==> src/rtl/ahb_pkg.sv <==
// Shared AHB-lite encodings and the memory-arbiter state type.
package ahb_pkg;

  localparam logic [1:0] HTRANS_IDLE   = 2'b00;
  localparam logic [1:0] HTRANS_BUSY   = 2'b01;
  localparam logic [1:0] HTRANS_NONSEQ = 2'b10;
  localparam logic [1:0] HTRANS_SEQ    = 2'b11;

  localparam logic [2:0] HSIZE_BYTE     = 3'b000;
  localparam logic [2:0] HSIZE_HALFWORD = 3'b001;
  localparam logic [2:0] HSIZE_WORD     = 3'b010;

  typedef enum logic [1:0] {
    ST_IDLE     = 2'd0,
    ST_ADDR     = 2'd1,
    ST_DATA     = 2'd2,
    ST_RESP_ERR = 2'd3
  } arb_state_t;

endpackage

==> src/rtl/rr_arb2.sv <==
// Combinational two-way round-robin grant: with both eligible, the one not
// granted last time wins; otherwise the sole eligible requester wins.
module rr_arb2 (
  input  logic [1:0] i_eligible,
  input  logic       i_last_grant,
  output logic       o_gnt_valid_c,
  output logic       o_gnt_idx_c
);

  always_comb begin
    o_gnt_valid_c = |i_eligible;
    o_gnt_idx_c   = 1'b0;
    if (&i_eligible) begin
      o_gnt_idx_c = ~i_last_grant;
    end else if (i_eligible[1]) begin
      o_gnt_idx_c = 1'b1;
    end
  end

endmodule

==> src/rtl/ahb_mem_arbiter.sv <==
// Two-requester AHB-lite master sharing one data-memory slave; issues one
// non-pipelined single WORD transfer at a time with round-robin arbitration.
module ahb_mem_arbiter
  import ahb_pkg::*;
#(
  parameter int unsigned ADDR_WIDTH = 32,
  parameter int unsigned DATA_WIDTH = 32
) (
  input  logic                       i_hclk,
  input  logic                       i_hreset,
  input  logic [1:0]                 i_req,
  input  logic [1:0]                 i_we,
  input  logic [1:0][ADDR_WIDTH-1:0] i_addr,
  input  logic [1:0][DATA_WIDTH-1:0] i_wdata,
  output logic [1:0]                 o_done,
  output logic [1:0]                 o_err,
  output logic [DATA_WIDTH-1:0]      o_rdata,
  output logic                       o_busy,
  output logic                       o_hsel,
  output logic [1:0]                 o_htrans,
  output logic [ADDR_WIDTH-1:0]      o_haddr,
  output logic                       o_hwrite,
  output logic [2:0]                 o_hsize,
  output logic [DATA_WIDTH-1:0]      o_hwdata,
  input  logic                       i_hreadyout,
  input  logic                       i_hresp,
  input  logic [DATA_WIDTH-1:0]      i_hrdata
);

  arb_state_t r_state;
  logic       r_last_grant;
  logic [1:0] w_eligible;
  logic       w_gnt_valid;
  logic       w_gnt_idx;

  // A requester being acknowledged this cycle must not start a second transfer.
  assign w_eligible = i_req & ~o_done;

  rr_arb2 u_rr_arb2 (
    .i_eligible   (w_eligible),
    .i_last_grant (r_last_grant),
    .o_gnt_valid_c(w_gnt_valid),
    .o_gnt_idx_c  (w_gnt_idx)
  );

  // o_haddr/o_hwrite/o_hwdata double as the latched request payload.
  always_ff @(posedge i_hclk or negedge i_hreset) begin
    if (!i_hreset) begin
      r_state      <= ST_IDLE;
      r_last_grant <= 1'b1;
      o_hsel       <= 1'b0;
      o_htrans     <= HTRANS_IDLE;
      o_haddr      <= '0;
      o_hwrite     <= 1'b0;
      o_hsize      <= HSIZE_WORD;
      o_hwdata     <= '0;
      o_done       <= '0;
      o_err        <= '0;
      o_rdata      <= '0;
      o_busy       <= 1'b0;
    end else begin
      o_done <= '0;
      o_err  <= '0;
      case (r_state)
        ST_IDLE: begin
          if (w_gnt_valid) begin
            r_last_grant <= w_gnt_idx;
            o_busy       <= 1'b1;
            if (i_addr[w_gnt_idx][1:0] != 2'b00) begin
              r_state <= ST_RESP_ERR;
            end else begin
              r_state  <= ST_ADDR;
              o_hsel   <= 1'b1;
              o_htrans <= HTRANS_NONSEQ;
              o_hsize  <= HSIZE_WORD;
              o_haddr  <= i_addr[w_gnt_idx];
              o_hwrite <= i_we[w_gnt_idx];
              o_hwdata <= i_wdata[w_gnt_idx];
            end
          end
        end
        ST_ADDR: begin
          o_hsel   <= 1'b0;
          o_htrans <= HTRANS_IDLE;
          r_state  <= ST_DATA;
        end
        ST_DATA: begin
          if (i_hreadyout) begin
            o_done[r_last_grant] <= 1'b1;
            o_err[r_last_grant]  <= i_hresp;
            if (!o_hwrite) begin
              o_rdata <= i_hrdata;
            end
            o_busy  <= 1'b0;
            r_state <= ST_IDLE;
          end
        end
        ST_RESP_ERR: begin
          o_done[r_last_grant] <= 1'b1;
          o_err[r_last_grant]  <= 1'b1;
          o_busy               <= 1'b0;
          r_state              <= ST_IDLE;
        end
        default: begin
          o_busy  <= 1'b0;
          r_state <= ST_IDLE;
        end
      endcase
    end
  end

endmodule

==> config.mk <==
export PLATFORM = ihp-sg13g2
export DESIGN_NAME = ahb_mem_arbiter
export DESIGN_NICKNAME = d
export VERILOG_FILES = /design/src/rtl/ahb_pkg.sv /design/src/rtl/rr_arb2.sv /design/src/rtl/ahb_mem_arbiter.sv
export SDC_FILE = /design/constraint.sdc
export NUM_CORES = 1
export LEC_CHECK = 0
export ABC_AREA = 1
export BUFFER_PORTS_ARGS = -buffer_cell sg13g2_buf_4
export CORE_MARGIN = 22
export CORE_UTILIZATION = 30
export CTS_CLUSTER_SIZE = 8
export DETAILED_ROUTE_END_ITERATION = 7
export GPL_TIMING_DRIVEN = 1
export PLACE_DENSITY = 0.6
export SYNTH_ARGS = -nofsm -noshare
export SYNTH_HDL_FRONTEND = slang
export SYNTH_SLANG_ARGS = --single-unit
==> constraint.sdc <==
create_clock -name i_hclk -period 2.6 [get_ports i_hclk]
set_input_delay 0.52 -clock i_hclk [delete_from_list [all_inputs] [get_ports i_hclk]]
set_output_delay 0.52 -clock i_hclk [all_outputs]
set_load 0.1 [all_outputs]
Yosys cells after proc, flatten, opt, wreduce, memory -nomap -nowiden --
Cells that the tools add are included.
Operators by class: equality and inequality tests 6, multiplexer cells 27, bitwise gates (word level) 6, reductions and logical operators 13, order comparisons 3
Operators with widths (count):
- 32-bit 2-to-1 mux | 4
- 2-bit 2-to-1 mux | 7
- 2-bit case mux with 2 select lines | 3
- 3-bit AND reduction | 4
- 1-bit 2-to-1 mux | 9
- 2-bit case mux with 4 select lines | 1
- 2-bit AND reduction | 3
- 2-bit AND | 2
- 2-bit equality test (second input constant) | 2
- 1-bit by 2-bit < comparator with 1-bit output (second input constant) | 2
- 2-bit inequality test (second input constant) | 2
- 2-bit nonzero test | 2
- 1-bit inverter | 3
- 1-bit case mux with 3 select lines | 1
- 3-bit nonzero test | 1
- 2-bit by 1-bit equality test with 1-bit output (second input constant) | 1
- 2-bit zero test | 1
- 2-bit by 1-bit inequality test with 1-bit output (second input constant) | 1
- 2-bit inverter | 1
- 1-bit case mux with 2 select lines | 1
- 2-bit OR reduction | 1
- 1-bit demux with 1-bit select | 1
- 1-bit >= comparator (second input constant) | 1
- 1-bit logical AND | 1
Word-level totals: output and inout port bits 108, input port bits 168, register bits 108, word-level logic and storage cells 66

Logic depth before layout (Yosys ltp) --
Gate-level depths: netlist of the first run.
word-level depth 10, gate-level depth with buffers 10, mapped depth without buffers 8

Hierarchy --
From an unflattened synthesis of the first run, not the netlist that was laid out.
Unflattened totals: cells, all modules 470, area total of the unflattened synthesis 9006.7 sq um
Modules (own cells, without submodules):
- ahb_mem_arbiter | cells each 467, sequential area each 5192.8 sq um, area an instance 8972.2 sq um, instances 1
- rr_arb2 | cells each 3, sequential area each 0.0 sq um, area an instance 34.5 sq um, instances 1

Least setup slack after synthesis of the first run --
Ideal clock, no wire load.
kind flip-flop to output port, start reg o_htrans[1], end out o_htrans[1], data arrival time 0.871 ns, path buffers 1, path slack 1.209 ns, cell stages (with the launch flop) 2, data required time 2.080 ns, cells stage by stage dfrbpq_1 > buf_1
RTL lines:
- start, declared | line ahb_mem_arbiter.sv:20 | output logic [1:0] o_htrans,
- start signal, assigned | line ahb_mem_arbiter.sv:52 | o_htrans <= HTRANS_IDLE;
- start signal, assigned | line ahb_mem_arbiter.sv:74 | o_htrans <= HTRANS_NONSEQ;
- start signal, assigned | line ahb_mem_arbiter.sv:84 | o_htrans <= HTRANS_IDLE;
No word-level cell between the ends.

Worst setup path in the final report of the first run --
start in i_req[0], end reg o_hwdata[5]
Between the ends: cells in the longest elaborated chain, start to end 8, elaborated cells between the ends (all ways) 11, those cells by class 5 x mux; 2 x bitwise; 4 x reduce/logical
Ends and longest elaborated chain:
- start, declared | line ahb_mem_arbiter.sv:11 | input logic [1:0] i_req,
- 2-bit AND (*) | line ahb_mem_arbiter.sv:37 | assign w_eligible = i_req & ~o_done;
- 2-bit AND reduction | line rr_arb2.sv:13 | if (&i_eligible) begin
- 1-bit 2-to-1 mux | line rr_arb2.sv:13
- 32-bit 2-to-1 mux (2 in a row)
- 2-bit nonzero test | line ahb_mem_arbiter.sv:69 | if (i_addr[w_gnt_idx][1:0] != 2'b00) begin
- 1-bit inverter (no line)
- 3-bit AND reduction (no line)
- end signal, assigned | line ahb_mem_arbiter.sv:78 | o_hwdata <= i_wdata[w_gnt_idx];
- end, declared | line ahb_mem_arbiter.sv:24 | output logic [DATA_WIDTH-1:0] o_hwdata,
Every way passes the cells marked *; elsewhere a longest branch is shown, timed or not. The select of a mux whose other input is x is not followed. A chain may end at the register's enable or synchronous reset.

==> run_results.csv, run 1 <==
group,metric,value,unit
critical_path,criticalPathCategory,"in -> reg",
logic_synthesis,synth-seq-cells,106,
critical_path,regToRegSetupSlack,1.00,ns
drt,ant_nets,0,
final_layout,finish.utilization,47.86,%
floorplan,initial_core_util,30.78,%
place,place.gp.congestion,0.6135,
status,status,"complete, but fails checks",
critical_path,critPathBufInv,5,
critical_path,timing.critical_path.slowest_cell_delay,0.22,ns
logic_synthesis,post-synth-top-area-fraction,59.70,%
sta,final_period_minus_worst_setup_slack,1.645,ns
drt,via_count,4221,
critical_path,start_kind,"input pin",
global_route,first_global_vias,4646,
final_layout,layout.filler_cells,1635,
final_layout,synthToLayoutAreaGrowth,55.51,%
logic_synthesis,synth_seq_area_share,59.70,%
logic_synthesis,avgSynthCellArea,18.51,um2
final_layout,multiInputGateArea,0.003045,mm2
final_layout,layout.nets,959,
place,numPlacedInstances,772,
floorplan,num_tap_cells,0,
clock_network,cts.sink_count,106,
global_route,grt_antenna_before_repair,0,
clock_network,post-cts-setup-buffers,0,
clock_network,ctsLongestPathBuffers,2,
sta,slew-limit-headroom,91.05,%
final_layout,layout-drive-gt1-share,37.23,%
final_layout,layoutNonFillerInstCount,795,
floorplan,die-height,214.3,um
clock_network,clk_pin_slew,0.03,ns
clock_network,cts-htree-levels,4,
clock_network,clk_latency,0.30,ns
final_layout,n_antenna_cell,0,
clock_network,cts_buffers,17,
job,maxCapViolCount,0,
critical_path,setup.worst_path.end_class,"flip-flop",
status,violations,"fanout limit",
critical_path,cp_max_delay_cell,"sg13g2_buf_1",
logic_synthesis,post-synth-top-area-cell,"sg13g2_dfrbpq_1",
sta,maxClockFrequency,0.6080,GHz
logic_synthesis,yosysWarnings,1,
drt,drt-vias-per-instance,5.309,
logic_synthesis,post_synth_num_cell_types,21,
global_route,global_route.overflow_total,0,
drt,wire_per_inst,30.84,um
sta,report.final.setup_viol,0,
floorplan,die_outline_area,0.04591,mm2
critical_path,critical_path.max_fanout,8,
clock_network,cts-root-buf,"sg13g2_buf_8",
floorplan,fp.dieW,214.3,um
sta,clock_skew,0.01139,ns
global_route,grt_usage,7.112,%
critical_path,cpMostUsedCell,"sg13g2_buf_1",
hold_path,hold_path_class,"reg -> reg",
sta,min_period_over_period,63.25,%
sta,final_max_slew_viol_count,0,
clock_network,total_of_hold_buffers_inserted_after_clock_tree_synthesis,0,
logic_synthesis,synthCells,470,
floorplan,num_io_pins,276,
drt,drt-total-wl,24510,um
critical_path,crit_arrival,1.81,ns
final_layout,seq_area,0.005193,mm2
drt,detailedRoute.firstIterationViolations,132,
place,buffer_ports.inserted,271,
sta,final-hold-violation-count,0,
pwr,ir_worst_vdd,8.068,mV
critical_path,worst-endpoint-required,2.77,ns
global_route,grt_max_degree,17,
drt,drt-pass1-iter-count,4,
clock_network,cts_resized,0,
clock_network,cts_tree,"done",
sta,unrepaired_setup_endpoints_after_global_routing,"no",
logic_synthesis,synth.cell_area,0.008698,mm2
floorplan,design.core.area,0.02826,mm2
sta,number_of_max_fanout_violations_in_the_final_report,1,
floorplan,std_cell_rows,44,
pwr,power.leakage,1045,nW
pwr,pwr_density_cell,690.0,mW/mm2
critical_path,critPathTopFamily,"buffers and inverters",
critical_path,worstPathCellList,"buf_4, nand3_1, nand2_1, buf_1, buf_1, buf_1, buf_1, nand2b_1, o21ai_1, o21ai_1",
global_route,first_pass_grt_wire_length,35450,um
place,detailed_place_hpwl,21270,um
sta,worst_slew_pin_slew,0.2243,ns
logic_synthesis,synthTopCellsByArea,"sg13g2_dfrbpq_1 60%, sg13g2_o21ai_1 13%, sg13g2_mux2_1 6.7%",
drt,drc,0,
sta,setup_total_negative_slack,0,ns
[path summary, 6_finish.rpt]
kind,endpoint,depth (start not counted),startpoint
worst max-delay path,o_hwdata[5],10,i_req[0]
worst min-delay path,o_haddr[0],1,o_haddr[0]
worst max register to register,o_hwdata[5],10,r_last_grant
worst min register to register,o_haddr[0],1,o_haddr[0]
max in group asynchronous,o_rdata[25],4,i_hreset
min in group asynchronous,o_rdata[29],1,i_hreset
[logic make-up (layout without fill, tap and decap cells)]
kind of cell / Yosys count / after routing / share of synthesized area [%]
other cells: 2 / 4 / 0.1669
mux: 32 / 32 / 6.675
buf+inv: 44 / 367 / 5.131
flops: 106 / 106 / 59.70
simple gates: 154 / 154 / 14.52
compound gates: 132 / 132 / 13.81
[state kept, by name, summed over array words and instances, names as in the netlist]
register,count
r_state,2
o_haddr,32
r_last_grant,1
o_hwrite,1
o_rdata,32
o_err,2
o_htrans,1
o_hwdata,32
o_done,2
o_busy,1
[power breakdown]
group,switching [W],total (W),internal (W)
clock,0.000465,0.00139,0.000928
sequential,0.000269,0.00348,0.00321
combinational,0.00321,0.00446,0.00125
total,0.00394,0.00933,0.00539
[metal layers]
metal	track usage, %	up-vias	routed length [um]
Metal1	-	2295	-
Metal2	17.03	1906	12930
Metal3	11.95	20	11480
Metal4	0	0	102
Metal5	0	-	0
[metrics by stage]
| step | setup slack (ns) | total power, W | hold slack, ns | instance area [um2] |
|---|---|---|---|---|
| after floorplan | 1.209 | 0.006631 | 0.2814 | 8713 |
| after global placement | 0.6957 | 0.007964 | 0.2692 | 12740 |
| after detailed placement | 0.6143 | 0.007996 | 0.2696 | 12740 |
| after CTS | 0.9366 | 0.009421 | 0.2794 | 13530 |
| after global routing | 0.7588 | 0.009693 | 0.2994 | 13530 |
| final | 0.9554 | 0.009334 | 0.2761 | 13530 |
[cell type report]
type | count | share of cell area, %
flip-flops and latches | 106 | 38.39
repair buffers | 337 | 32.78
multi-input cells | 318 | 22.51
clock buffers | 17 | 5.540
inverters | 7 | 0.3219
clock inverters | 6 | 0.2414
tie cells | 4 | 0.2146
[synthesized netlist by cell type]
library cell and n:
sg13g2_nand2_2 1, sg13g2_buf_4 13, sg13g2_tielo 1, sg13g2_a21o_1 1, sg13g2_nor3_1 2, sg13g2_a21oi_1 4, sg13g2_tiehi 1, sg13g2_buf_8 2
sg13g2_buf_2 4, sg13g2_nor2b_2 2, sg13g2_inv_4 1, sg13g2_dfrbpq_1 106, sg13g2_mux2_1 32, sg13g2_o21ai_1 127, sg13g2_inv_1 6, sg13g2_nand3_1 5
sg13g2_nand2b_1 63, sg13g2_buf_1 18, sg13g2_nand2_1 73, sg13g2_nor2_1 6, sg13g2_nor2b_1 2
[worst register-to-register path: stages (launching register included)]
cell and delay, ns:
sg13g2_dfrbpq_1 0.20, sg13g2_inv_4 0.04, sg13g2_nand3_1 0.10, sg13g2_nand2_1 0.16, sg13g2_buf_1 0.22, sg13g2_buf_1 0.18
sg13g2_buf_1 0.17, sg13g2_buf_1 0.18, sg13g2_nand2b_1 0.08, sg13g2_o21ai_1 0.05, sg13g2_o21ai_1 0.07
[cell usage in the layout (no fill, tap or decap), drive strengths merged]
master	count
dfrbpq	106
nand2b	63
nor2	6
nor2b	4
nand3	5
nand2	74
a21o	1
a21oi	4
nor3	2
buf	354
inv	13
tiehi	1
tielo	3
mux2	32
o21ai	127
Note: power is estimated with default switching activity, not from simulation.
==> run 2, diff against run 1 <==
==> constraint.sdc (replaced) <==
create_clock -name i_hclk -period 1.7 [get_ports i_hclk]
set_input_delay 0.34 -clock i_hclk [delete_from_list [all_inputs] [get_ports i_hclk]]
set_output_delay 0.34 -clock i_hclk [all_outputs]
set_load 0.1 [all_outputs]
==> run_results.csv, run 2 (synthesis results as in run 1) <==
group,metric,value,unit
status,status,"complete, but fails checks",
status,violations,"fanout limit",
drt,detailedRoute.firstIterationViolations,171,
final_layout,layout.nets,964,
place,buffer_ports.inserted,271,
pwr,switching_share,42.15,%
pwr,pwr_density_cell,1051,mW/mm2
floorplan,num_io_pins,276,
pwr,power.sequential.fraction,37.2,%
critical_path,worstPathCellList,"inv_4, nand3_1, nand2_1, buf_1, buf_1, buf_1, nand2b_1, o21ai_1, o21ai_1",
job,maxCapViolCount,0,
floorplan,initial_core_util,30.78,%
clock_network,post-cts-setup-buffers,0,
critical_path,rr_endpoint,"o_hwdata[15]",
critical_path,criticalPathCategory,"reg -> reg",
clock_network,clk_pin_slew,0.03,ns
final_layout,layout_top_registers,"o_haddr: 32 flops, o_hwdata: 32 flops, o_rdata: 32 flops",
global_route,grt_max_degree,17,
hold_path,holdCritStartpoint,"i_hrdata[20]",
drt,ant_nets,0,
global_route,grt_usage,7.052,%
pwr,switchingPower,0.006022,W
global_route,first_global_vias,4654,
floorplan,die_outline_area,0.04591,mm2
clock_network,cts-root-buf,"sg13g2_buf_8",
critical_path,regToRegSetupSlack,0.40,ns
sta,unrepaired_setup_endpoints_after_global_routing,"no",
global_route,global_route.overflow_total,0,
critical_path,cp_max_delay_cell,"sg13g2_dfrbpq_1",
clock_network,cts_buffers,17,
hold_path,hold_path_class,"in -> reg",
drt,drc,0,
pwr,ir_worst_vdd,10.55,mV
sta,min_period_over_period,76.51,%
critical_path,start_kind,"flip-flop",
drt,via_count,4294,
final_layout,final_cell_mix,"273 x sg13g2_buf_4, 127 x sg13g2_o21ai_1, 106 x sg13g2_dfrbpq_1, 73 x sg13g2_nand2_1",
sta,setup_total_negative_slack,0,ns
hold_path,hold_end,"o_rdata[20]",
clock_network,cts_tree,"done",
sta,final_period_minus_worst_setup_slack,1.301,ns
sta,slew-limit-headroom,87.06,%
pwr,power.leakage,1042,nW
pwr,power.clock.fraction,14.9,%
sta,final-hold-violation-count,0,
critical_path,critical_path.max_fanout,8,
clock_network,ctsLongestPathBuffers,2,
critical_path,regToRegStartpoint,"r_last_grant",
place,place.gp.congestion,0.5994,
drt,drt-total-wl,24490,um
sta,worst_slew_pin_slew,0.3245,ns
clock_network,total_of_hold_buffers_inserted_after_clock_tree_synthesis,0,
sta,number_of_max_fanout_violations_in_the_final_report,1,
pwr,internal-power,0.008262,W
critical_path,critPathBufInv,4,
final_layout,layoutNonFillerInstCount,800,
clock_network,cts.sink_count,106,
global_route,grt_antenna_before_repair,0,
sta,report.final.setup_viol,0,
place,detailed_place_hpwl,21180,um
critical_path,setup.worst_path.end_class,"flip-flop",
sta,clock_skew,0.002919,ns
floorplan,die-height,214.3,um
place,preCtsSetupSlack,0.2017,ns
critical_path,ff2ff_path_depth,9,
place,numPlacedInstances,777,
floorplan,std_cell_rows,44,
drt,drt-pass1-iter-count,4,
drt,wire_per_inst,30.61,um
clock_network,cts_resized,0,
pwr,comb_power_share,47.8,%
floorplan,num_tap_cells,0,
critical_path,worst-endpoint-required,1.87,ns
final_layout,layout.cells.most_common,"sg13g2_buf_4",
clock_network,clk_latency,0.30,ns
sta,timing.final.ws_setup,0.3994,ns
sta,maxClockFrequency,0.7689,GHz
sta,final_max_slew_viol_count,0,
final_layout,layout-drive-gt1-share,37.50,%
drt,drt-vias-per-instance,5.368,
critical_path,timing.critical_path.slowest_cell_delay,0.20,ns
critical_path,critPathTopFamily,"buffers and inverters",
final_layout,synthToLayoutAreaGrowth,56.30,%
global_route,first_pass_grt_wire_length,35090,um
floorplan,fp.dieW,214.3,um
hold_path,min_path_cells,2,
critical_path,crit_arrival,1.47,ns
final_layout,n_antenna_cell,0,
critical_path,cpMostUsedCell,"sg13g2_buf_1",
floorplan,design.core.area,0.02826,mm2
clock_network,cts-htree-levels,4,
run 2: changes by cell type in the layout (fill, tap and decap cells not counted), sizes merged:
cell,delta
buf,+5
run 2: worst register-to-register path, stage by stage, from the launching register on:
cell	delay [ns]
sg13g2_dfrbpq_1	0.20
sg13g2_inv_4	0.04
sg13g2_nand3_1	0.09
sg13g2_nand2_1	0.07
sg13g2_buf_1	0.17
sg13g2_buf_1	0.19
sg13g2_buf_1	0.19
sg13g2_nand2b_1	0.10
sg13g2_o21ai_1	0.05
sg13g2_o21ai_1	0.07
run 2: area by class of cell:
cell class	count	area, um2
Clock inverter	6	32.66
Timing Repair Buffer	342	4503
Clock buffer	17	749.3
Multi-Input combinational cell	318	3045
Sequential cell	106	5193
Inverter	7	43.55
Tie cell	4	29.03
Fill cell	1620	14670
run 2: power by group through the flow:
stage / logic (W) / clock network, W / registers, W
floorplan: 0.00129 / 0 / 0.00885
global placement: 0.00688 / 0 / 0.00532
detailed placement: 0.00689 / 0 / 0.00535
CTS: 0.00690 / 0.00218 / 0.00533
global route: 0.00713 / 0.00227 / 0.00542
finish: 0.00683 / 0.00213 / 0.00532
run 2: worst max path at each step:
stage | endpoint | depth (start not counted) | slack (ns) | from
final | o_hwdata[15] | 9 | 0.40 | r_last_grant
after global routing | o_hwdata[11] | 9 | 0.23 | r_last_grant
after CTS | o_hwdata[15] | 9 | 0.36 | r_last_grant
after detailed placement | o_hwdata[15] | 9 | 0.20 | i_req[0]
after global placement | o_hwdata[18] | 11 | 0.21 | i_req[1]
after floorplan | o_haddr[2] | 10 | 0.44 | o_done[0]
run 2: through the flow:
step	hold slack [ns]	total power [W]	util [%]	area, um2
global placement	0.2713	0.01220	45.34	12810
detailed placement	0.2773	0.01224	45.34	12810
finish	0.2323	0.01428	48.11	13600
floorplan	0.2814	0.01014	-	8713
global route	0.2037	0.01481	48.11	13600
CTS	0.2075	0.01442	48.11	13600
run 2: layer usage:
layer | track usage, % | routed length (um) | vias to the layer above
Metal4 | 0 | 243 | 0
Metal5 | 0 | 0 | -
Metal2 | 17.06 | 12880 | 1945
Metal3 | 11.72 | 11360 | 37
Metal1 | - | - | 2312
